<file path="src/rtl/shared_add_arbiter.sv">
// Round-robin arbiter and sequencer that time-shares one 2-cycle registered adder
// among NUM_REQ requesters and returns ID-tagged results on a single response channel.
module shared_add_arbiter #(
    parameter int unsigned DATA_WIDTH = 12,
    parameter int unsigned NUM_REQ    = 4,
    localparam int unsigned ID_WIDTH  = $clog2(NUM_REQ)
) (
    input  logic                          Clk_CI,
    input  logic                          Rst_RBI,
    input  logic [NUM_REQ-1:0]            ReqValid_SI,
    output logic [NUM_REQ-1:0]            ReqReady_SO,
    input  logic [NUM_REQ*DATA_WIDTH-1:0] ReqA_DI,
    input  logic [NUM_REQ*DATA_WIDTH-1:0] ReqB_DI,
    input  logic [NUM_REQ-1:0]            ReqCin_DI,
    output logic                          RspValid_SO,
    input  logic                          RspReady_SI,
    output logic [ID_WIDTH-1:0]           RspId_DO,
    output logic [DATA_WIDTH-1:0]         RspSum_DO,
    output logic                          RspCout_DO,
    output logic                          AddWrEn_SO,
    output logic [DATA_WIDTH-1:0]         AddA_DO,
    output logic [DATA_WIDTH-1:0]         AddB_DO,
    output logic                          AddCin_DO,
    input  logic [DATA_WIDTH-1:0]         AddSum_DI,
    input  logic                          AddCout_DI,
    output logic                          Busy_SO
);

    logic [ID_WIDTH-1:0] ptr_q, ptr_d;
    logic                v1_q, v1_d;
    logic [ID_WIDTH-1:0] id1_q, id1_d;
    logic                v2_q, v2_d;
    logic [ID_WIDTH-1:0] id2_q, id2_d;

    logic                stall;
    logic                any_valid;
    logic                issue;
    logic [ID_WIDTH-1:0] gnt;

    // A pending response that is not taken freezes the adder and both tag stages.
    assign stall = v2_q & ~RspReady_SI;
    assign issue = any_valid & ~stall;

    // Search starts one past the last winner so the last winner has lowest priority.
    always_comb begin
        int unsigned idx;
        gnt       = '0;
        any_valid = 1'b0;
        for (int unsigned k = 0; k < NUM_REQ; k++) begin
            idx = (32'(ptr_q) + 32'd1 + k) % NUM_REQ;
            if (!any_valid && ReqValid_SI[idx]) begin
                any_valid = 1'b1;
                gnt       = ID_WIDTH'(idx);
            end
        end
    end

    always_comb begin
        ReqReady_SO = '0;
        if (issue) begin
            ReqReady_SO[gnt] = 1'b1;
        end
    end

    always_comb begin
        AddA_DO   = '0;
        AddB_DO   = '0;
        AddCin_DO = 1'b0;
        if (any_valid) begin
            AddA_DO   = ReqA_DI[32'(gnt)*DATA_WIDTH +: DATA_WIDTH];
            AddB_DO   = ReqB_DI[32'(gnt)*DATA_WIDTH +: DATA_WIDTH];
            AddCin_DO = ReqCin_DI[gnt];
        end
    end

    always_comb begin
        ptr_d = ptr_q;
        v1_d  = v1_q;
        id1_d = id1_q;
        v2_d  = v2_q;
        id2_d = id2_q;
        if (!stall) begin
            v1_d  = issue;
            id1_d = gnt;
            v2_d  = v1_q;
            id2_d = id1_q;
            if (issue) begin
                ptr_d = gnt;
            end
        end
    end

    always_ff @(posedge Clk_CI or negedge Rst_RBI) begin
        if (!Rst_RBI) begin
            ptr_q <= ID_WIDTH'(NUM_REQ - 1);
            v1_q  <= 1'b0;
            id1_q <= '0;
            v2_q  <= 1'b0;
            id2_q <= '0;
        end else begin
            ptr_q <= ptr_d;
            v1_q  <= v1_d;
            id1_q <= id1_d;
            v2_q  <= v2_d;
            id2_q <= id2_d;
        end
    end

    assign AddWrEn_SO  = ~stall;
    assign RspValid_SO = v2_q;
    assign RspId_DO    = id2_q;
    assign RspSum_DO   = AddSum_DI;
    assign RspCout_DO  = AddCout_DI;
    assign Busy_SO     = v1_q | v2_q;

endmodule

</file>
<file path="config.mk">
export PLATFORM = asap7
export DESIGN_NAME = shared_add_arbiter
export DESIGN_NICKNAME = d
export VERILOG_FILES = /design/src/rtl/shared_add_arbiter.sv
export SDC_FILE = /design/constraint.sdc
export NUM_CORES = 1
export LEC_CHECK = 0
export BUFFER_PORTS_ARGS = -buffer_cell BUFx2_ASAP7_75t_R
export CAP_MARGIN = 20
export CELL_PAD_IN_SITES_DETAIL_PLACEMENT = 0
export CELL_PAD_IN_SITES_GLOBAL_PLACEMENT = 1
export CORE_MARGIN = 1.2
export CORE_UTILIZATION = 30
export CORNER = BC
export CTS_CLUSTER_DIAMETER = 30
export CTS_CLUSTER_SIZE = 30
export DETAILED_ROUTE_END_ITERATION = 6
export MAX_ROUTING_LAYER = M5
export PLACE_DENSITY_LB_ADDON = 0.1
export SLEW_MARGIN = 20
export SYNTH_ARGS = -nofsm -noshare
export SYNTH_HDL_FRONTEND = slang
export SYNTH_SLANG_ARGS = --single-unit
</file>
<file path="constraint.sdc">
# times in ps, capacitances in fF
create_clock -name Clk_CI -period 340 [get_ports Clk_CI]
set_clock_uncertainty 5 [all_clocks]
set_input_delay 51 -clock Clk_CI [delete_from_list [all_inputs] [get_ports Clk_CI]]
set_output_delay 51 -clock Clk_CI [all_outputs]
set_load 5 [all_outputs]
</file>
== After elaboration in Yosys (flattened, before gate mapping) ==
Cells that the tools add are included.

* Output and inout bits: 47
* Register bits: 8

* Reductions and logical operators: 8
* Muxes and demuxes: 24
* Add/subtract/negate cells: 4
* Bitwise logic cells: 5
* Multiply operators: 1
* Shift operators: 2
* Magnitude comparators: 6

{| class="wikitable"
|+ Operators by type and width
! cell !! count
|-
| $shiftx A48 B7 Y12 || 2
|-
| $mux W12 || 2
|-
| $lt A2 B3 Y1 const B || 5
|-
| $mux W1 || 11
|-
| $bmux W1 S2 || 5
|-
| $mux W2 || 4
|-
| $add A2 B1 Y2 const B || 2
|-
| $add A2 B2 Y2 const B || 2
|-
| $logic_and A1 B1 Y1 || 4
|-
| $mul A2 B2 Y4 const B || 1
|-
| $mux W4 || 1
|-
| $logic_not A1 Y1 || 3
|-
| $and A1 B1 Y1 || 2
|-
| $demux W1 S2 || 1
|-
| $ge A2 B1 Y1 const B || 1
|-
| $not A1 Y1 || 2
|-
| $reduce_and A2 Y1 || 1
|-
| $or A1 B1 Y1 || 1
|}

== Depth between registers and ports, before layout ==
Gate-level depths: netlist of the first run.

* Depth in word-level cells: 18
* Gate-level depth with buffers: 7
* Gate-level depth less buffers: 5

== Worst setup path after synthesis of the first run ==
Ideal clock, no wire load.

* Path type: reg-to-output
* Start: reg ptr_q[1]
* End: out AddA_DO[1]
* Arrival time: 199.1 ps
* Stages on the path, launching flop included: 8
* Buffers on the path: 2
* Data required time: 284.0 ps
* Setup slack: 84.9 ps
* Cells stage by stage: DFFASRHQNx1 -> INVx3 -> OA211x2 -> BUFx6f -> OAI21x1 -> BUFx6f -> AND4x1 -> AO221x2

* Word-level cells in the longest chain between the ends: 16
* Elaborated cells between the ends (all ways): 29
* Classes of those cells: add/sub (4); mul (1); shift (1); mux (17); reduce/logical (6)

{| class="wikitable"
|+ RTL lines
! item !! line !! source
|-
| start: declaration || 29 || <nowiki>logic [ID_WIDTH-1:0] ptr_q, ptr_d;</nowiki>
|-
| start signal: assignment || 95 || <nowiki>ptr_q <= ID_WIDTH'(NUM_REQ - 1);</nowiki>
|-
| start signal: assignment || 101 || <nowiki>ptr_q <= ptr_d;</nowiki>
|-
| $add A2 B1 Y2 * || 50 || <nowiki>idx = (32'(ptr_q) + 32'd1 + k) % NUM_REQ;</nowiki>
|-
| branches (longest 14 deep; another with $mul A2 B2 Y4) || - ||
|-
| $mux W12 * || 69 || <nowiki>if (any_valid) begin</nowiki>
|-
| end: declaration || 21 || <nowiki>output logic [DATA_WIDTH-1:0] AddA_DO,</nowiki>
|}

Every way passes the cells marked *. The select of a mux whose other input is x is not followed.

== Worst setup path in the final report of the first run ==
* Start: reg ptr_q[0]
* End: out AddB_DO[10]

* Word-level cells in the longest chain between the ends: 16
* Elaborated cells between the ends (all ways): 29
* Classes of those cells: add/sub (4); mul (1); shift (1); mux (17); reduce/logical (6)

{| class="wikitable"
|+ RTL lines
! item !! line !! source
|-
| $add A2 B1 Y2 * || 50 ||
|-
| branches (longest 14 deep; another with $mul A2 B2 Y4) || - ||
|-
| $mux W12 * || 69 ||
|-
| end: declaration || 22 || <nowiki>output logic [DATA_WIDTH-1:0] AddB_DO,</nowiki>
|}

Marked as above.

==> metrics.csv, run 1 <==
metric;value;unit
timing_hold_violations_final;0;
vias_per_cell;7.09;
ys_ff_latch;8;
dieHeight;11.4;µm
grt_pass1_wl;1330;µm
fmax;3020;MHz
slew_headroom;0.757;
finish.net_count;457;
place_ws;40.1;ps
pin_count;167;
report.final.slew_viol_count;0;
reg2reg_slack;131;ps
clk_latency;28;ps
areaGrowthSynthToFinish;41.8;%
cap_viol_max_count;0;
wl_m3;333;µm
finalCritPeriodShare;0.974;
required;284;ps
status;finished clean;
powerDensity;13200;nW/µm²
path_max_fanout;28;
initial_core_util;0.316;
setup_ws;8.94;ps
place_congestion;0.554;
num_vias;2830;
synthCells;214;
h-tree-depth;1;
synthesis.area;24.3;µm²
numCtsBuffers;3;
ff_latch_area;3.03;µm²
grt_max_degree;40;
diodes;0;
route.m4.wl;113;µm
cts-resized-gates;0;
postCtsSetupRepairBufs;0;
grtUsageTotal;0.105;
fin_cells;399;
startpoint;ptr_q[0];
drtIter0Drc;131;
setup_viol_count_final;0;
r2r_start;ptr_q[1];
clockBufferDepth;2;
vdd_ir_drop_max;3.12;mV
hold_path_class;input pin to async pin;
drt-total-wl;911;µm
fill_cells;476;
antenna_left;0;
io_buffers;140;
grt_overflow;0;
drcViolationCount;0;
placedCellCount;396;
wl_per_cell;2.28;µm
syn_avg_cell_area;0.114;µm²
die-area;130;µm²
worstSetupStartpointType;register;
grt_pass1_vias;2714;
root_buffer;BUFx2;
coreArea;77.0;µm²
reg2reg_to;ptr_q[0];
multi_input_area;17.3;µm²
die_x;11.4;µm
rsz0062_at_grt;no;
hold_buffers;0;
clock_sinks;8;
yosysTopAreaCell;AO221x2;
tns;0;ps
cp-end-kind;output port;
dp_hpwl;696;µm
worstMarginPinSlew;77.7;ps
timing_worst_setup_path_type;register to output port;
drt_pre_antenna_iters;4;
ys_warn_count;1;
drive_gt1_frac;0.648;
critPathArrivalTime;275;ps
num_rows;32;
reg2regPathDepth;5;
period_needed;331;ps
synth_top_cell_area_share;0.152;
yosysSeqAreaShare;0.125;
synth_area_leaders;AO221x2 (15%), OA211x2 (13%), DFFASRHQNx1 (12%), AND3x1 (10%), AND4x1 (9.2%);
leakagePower;19.3;nW
synth.distinct_cells;28;
wl_m2;366;µm
cts_tree;built;
cts.reportedPaths.clkPinSlew;12;ps
[power breakdown]
part / internal [mW] / total, mW / switching [mW]
combinational: 0.179 / 0.383 / 0.204
clock: 0.0118 / 0.0247 / 0.0128
sequential: 0.0400 / 0.0461 / 0.00607
[area by class of cell]
| class | instances | share of cell area |
|---|---|---|
| flip-flops and latches | 8 | 0.0881 |
| multi-input cells | 157 | 0.502 |
| clock buffers | 3 | 0.00635 |
| well taps | 64 | 0.0542 |
| tie cells | 8 | 0.0102 |
| repair buffers | 151 | 0.328 |
| inverters | 8 | 0.0114 |
[synth_stat cells, drive strengths merged]
master     instances
BUF               40
AND3              29
OA211             27
AO221             26
AND4              25
AO21              25
DFFASRHQN          8
INV                8
NAND2              8
OA21               5
OAI21              3
AND2               2
NOR2               2
AOI211             1
AOI221             1
OAI22              1
OR3                1
OR4                1
TIEHI              1
[logic make-up (layout without fill, tap and decap cells)]
group	count (synthesis)	in the layout	synth area share
compound gates	89	89	0.447
flops	8	8	0.125
buf+inv	48	162	0.161
other cells	1	8	0.00180
simple gates	68	68	0.265
[layout by cell type (no fill, tap or decap), drive strengths merged]
cell and n:
AND2 2, AND3 29, AND4 25, AO21 25
AO221 26, AOI211 1, AOI221 1, BUF 154
DFFASRHQN 8, INV 8, NAND2 8, NOR2 2
OA21 5, OA211 27, OAI21 3, OAI22 1
OR3 1, OR4 1, TIEHI 8
[layer usage]
metal,vias up,track usage,share of wire
M1,1081,-,-
M2,1417,0.191,0.40
M3,236,0.129,0.37
M4,96,0.0333,0.12
M5,0,0.0444,0.11
M6,0,-,0
M7,-,-,0
[worst max-delay path: stages, from the launching register on]
cell and delay [ps]:
DFFASRHQNx1 52, AND2x4 23, AOI211x1 24, BUFx6f 24
OA21x2 45, AO221x2 40, BUFx2 20
[state kept, by name, indices dropped and copies added (netlist names)]
name and count:
v1_q 1, RspId_DO 2, id1_q 2, ptr_q 2
RspValid_SO 1
[how the worst max path moves through the flow]
| stage | endpoint | slack [ps] | depth (start not counted) |
|---|---|---|---|
| floorplan | AddA_DO[1] | 85 | 7 |
| global placement | AddB_DO[1] | 41 | 7 |
| detailed placement | AddB_DO[10] | 40 | 7 |
| CTS | AddB_DO[10] | 20 | 6 |
| global route | AddB_DO[10] | 4 | 6 |
| finish | AddB_DO[10] | 9 | 6 |
[per-stage QoR]
| stage | instance area (µm²) | total power, mW | hold slack, ps | utilization |
|---|---|---|---|---|
| 6_report | 34.4 | 0.454 | 15.9 | 0.447 |
| 5_1_grt | 34.4 | 0.471 | 14.8 | 0.447 |
| 4_1_cts | 34.4 | 0.457 | 15.6 | 0.447 |
| 3_5_place_dp | 34.2 | 0.431 | 34.6 | 0.445 |
| 3_3_place_gp | 34.2 | 0.432 | 34.4 | 0.445 |
| 2_1_floorplan | 24.6 | 0.359 | 20.2 | - |
Power figures use the tool's default switching activity.
==> run 2: changes to the inputs <==
Settings changed: CORE_UTILIZATION 30 to 25.
Clock period 340 ps to 285 ps, I/O delays scaled along.
==> run 2 against run 1 <==
Register-to-register slack worse by 24 ps. Via count up 2.5%. Flip-flop and latch count unchanged. Critical path depth rose by 1. Combinational power is 45% higher. Utilization is 3.8 points lower. Sequential power rose by 17%. Hold slack got worse by 9.0 ps. Clock-buffer cell count did not move. Cell count up 4.8%. Sequential share of layout area shrank 0.78 points. Critical endpoint is now AddA_DO[4].
==> metrics.csv, run 2 (same netlist as run 1, synthesis figures left out) <==
metric;value;unit
pin_count;167;
clk_latency;29;ps
num_vias;2902;
worstMarginPinSlew;61.4;ps
reg2reg_slack;107;ps
wl_m2;374;µm
worst_path_largest_cell_delay;50;ps
root_buffer;BUFx2;
die-area;150;µm²
grt_pass1_wl;1400;µm
leakagePower;22.6;nW
worstSetupStartpointType;register;
grt_max_degree;53;
fin_area;37.8;µm²
slowest_stage;DFFASRHQNx1;
p_total;0.641;mW
grt_overflow;0;
finish.net_count;470;
grt_pass1_vias;2776;
drt-total-wl;984;µm
dp_hpwl;751;µm
placed_area;34.9;µm²
route.m4.wl;107;µm
antenna_left;0;
dieHeight;12.3;µm
period_needed;279;ps
place_congestion;0.603;
initial_core_util;0.263;
diodes;0;
die_x;12.3;µm
cp_common_cell;OA211x2;
grtUsageTotal;0.0937;
timing_worst_setup_path_type;register to output port;
hold_path_class;input pin to async pin;
timing_hold_violations_final;0;
fmax;3580;MHz
startpoint;ptr_q[0];
cp_cell_sequence;NAND2x1, OA211x2, BUFx3, OA211x2, AO21x1, AO221x2, BUFx2;
cap_viol_max_count;0;
wl_m3;398;µm
num_rows;35;
critPathArrivalTime;232;ps
status;finished clean;
h-tree-depth;1;
path_max_fanout;14;
cts.reportedPaths.clkPinSlew;13;ps
numCtsBuffers;3;
drt_pre_antenna_iters;4;
drive_gt1_frac;0.661;
r2r_start;RspValid_SO;
setup_viol_count_final;0;
required;237;ps
drcViolationCount;0;
hold_ws;6.90;ps
slew_headroom;0.808;
most-common-layout-cells;BUFx2 (121), AND3x1 (29), OA211x2 (27);
rsz0062_at_grt;yes;
coreArea;92.4;µm²
wl_per_cell;2.35;µm
cts_tree;built;
vias_per_cell;6.94;
areaGrowthSynthToFinish;55.6;%
clock_sinks;8;
io_buffers;140;
final_common_cell;BUFx2;
finalCritPeriodShare;0.980;
powerDensity;16900;nW/µm²
drtIter0Drc;84;
clockBufferDepth;2;
report.final.slew_viol_count;0;
cp-end-kind;output port;
vdd_ir_drop_max;3.84;mV
final_core_util;0.409;
[run 2: changes by cell type in the layout (fill, tap and decap cells not counted), sizes merged]
cell | before | now
BUF | 154 | 166
OA21 | 5 | 6
[run 2: final cells by class]
type	count	area [µm²]
inverters	8	0.394
well taps	70	2.04
tie cells	8	0.350
clock buffers	3	0.219
flip-flops and latches	8	3.03
multi-input cells	158	17.4
fillers	544	54.6
repair buffers	163	14.4
[run 2: layer usage]
metal	GRT usage	part of all wire	vias to the layer above
M1	-	-	1109
M2	0.150	0.38	1463
M3	0.127	0.40	220
M4	0.0346	0.11	110
M5	0.0441	0.10	0
M6	-	0	0
M7	-	0	-
[run 2: stage by stage]
| step | TNS [ps] | setup slack, ps | cells |
|---|---|---|---|
| 2_1_floorplan | 0 | 38.1 | 221 |
| 5_1_grt | -21.7 | -2.85 | 418 |
| 6_report | 0 | 5.59 | 418 |
| 3_3_place_gp | 0 | 18.1 | 407 |
| 4_1_cts | 0 | 0.541 | 414 |
| 3_5_place_dp | 0 | 18.0 | 407 |
[run 2: path summary, 6_finish.rpt]
path,end,cells past startpoint
worst min-delay path,id1_q[0],1
worst max register to register,RspId_DO[0],5
min in group Clk_CI,id1_q[1],1
worst max-delay path,AddA_DO[4],7
worst min register to register,id1_q[1],1
max in group asynchronous,ptr_q[0],1
[run 2: power by group]
| part | internal (mW) | leakage, nW | switching (mW) |
|---|---|---|---|
| Combinational | 0.293 | 21.5 | 0.264 |
| Clock | 0.0141 | 0.130 | 0.0151 |
| Sequential | 0.0478 | 0.980 | 0.00625 |
| Total | 0.355 | 22.6 | 0.286 |
[run 2: timing repair]
action                                 in CTS  in global routing
setup buffers                               3                  2
setup endpoints to repair                  25                 25
pin swaps                                   2                 13
endpoints found under the hold margin       0                  0
gates resized for setup                     0                 75
hold buffers                                0                  0
cloned                                      1                  2
[run 2: worst max-delay path: cells and delay by family, from the launching register on]
| kind | cells | cell delay [ps] |
|---|---|---|
| buf+inv | 2 | 44 |
| compound gates | 4 | 97 |
| simple gates | 1 | 9 |
| flops | 1 | 50 |
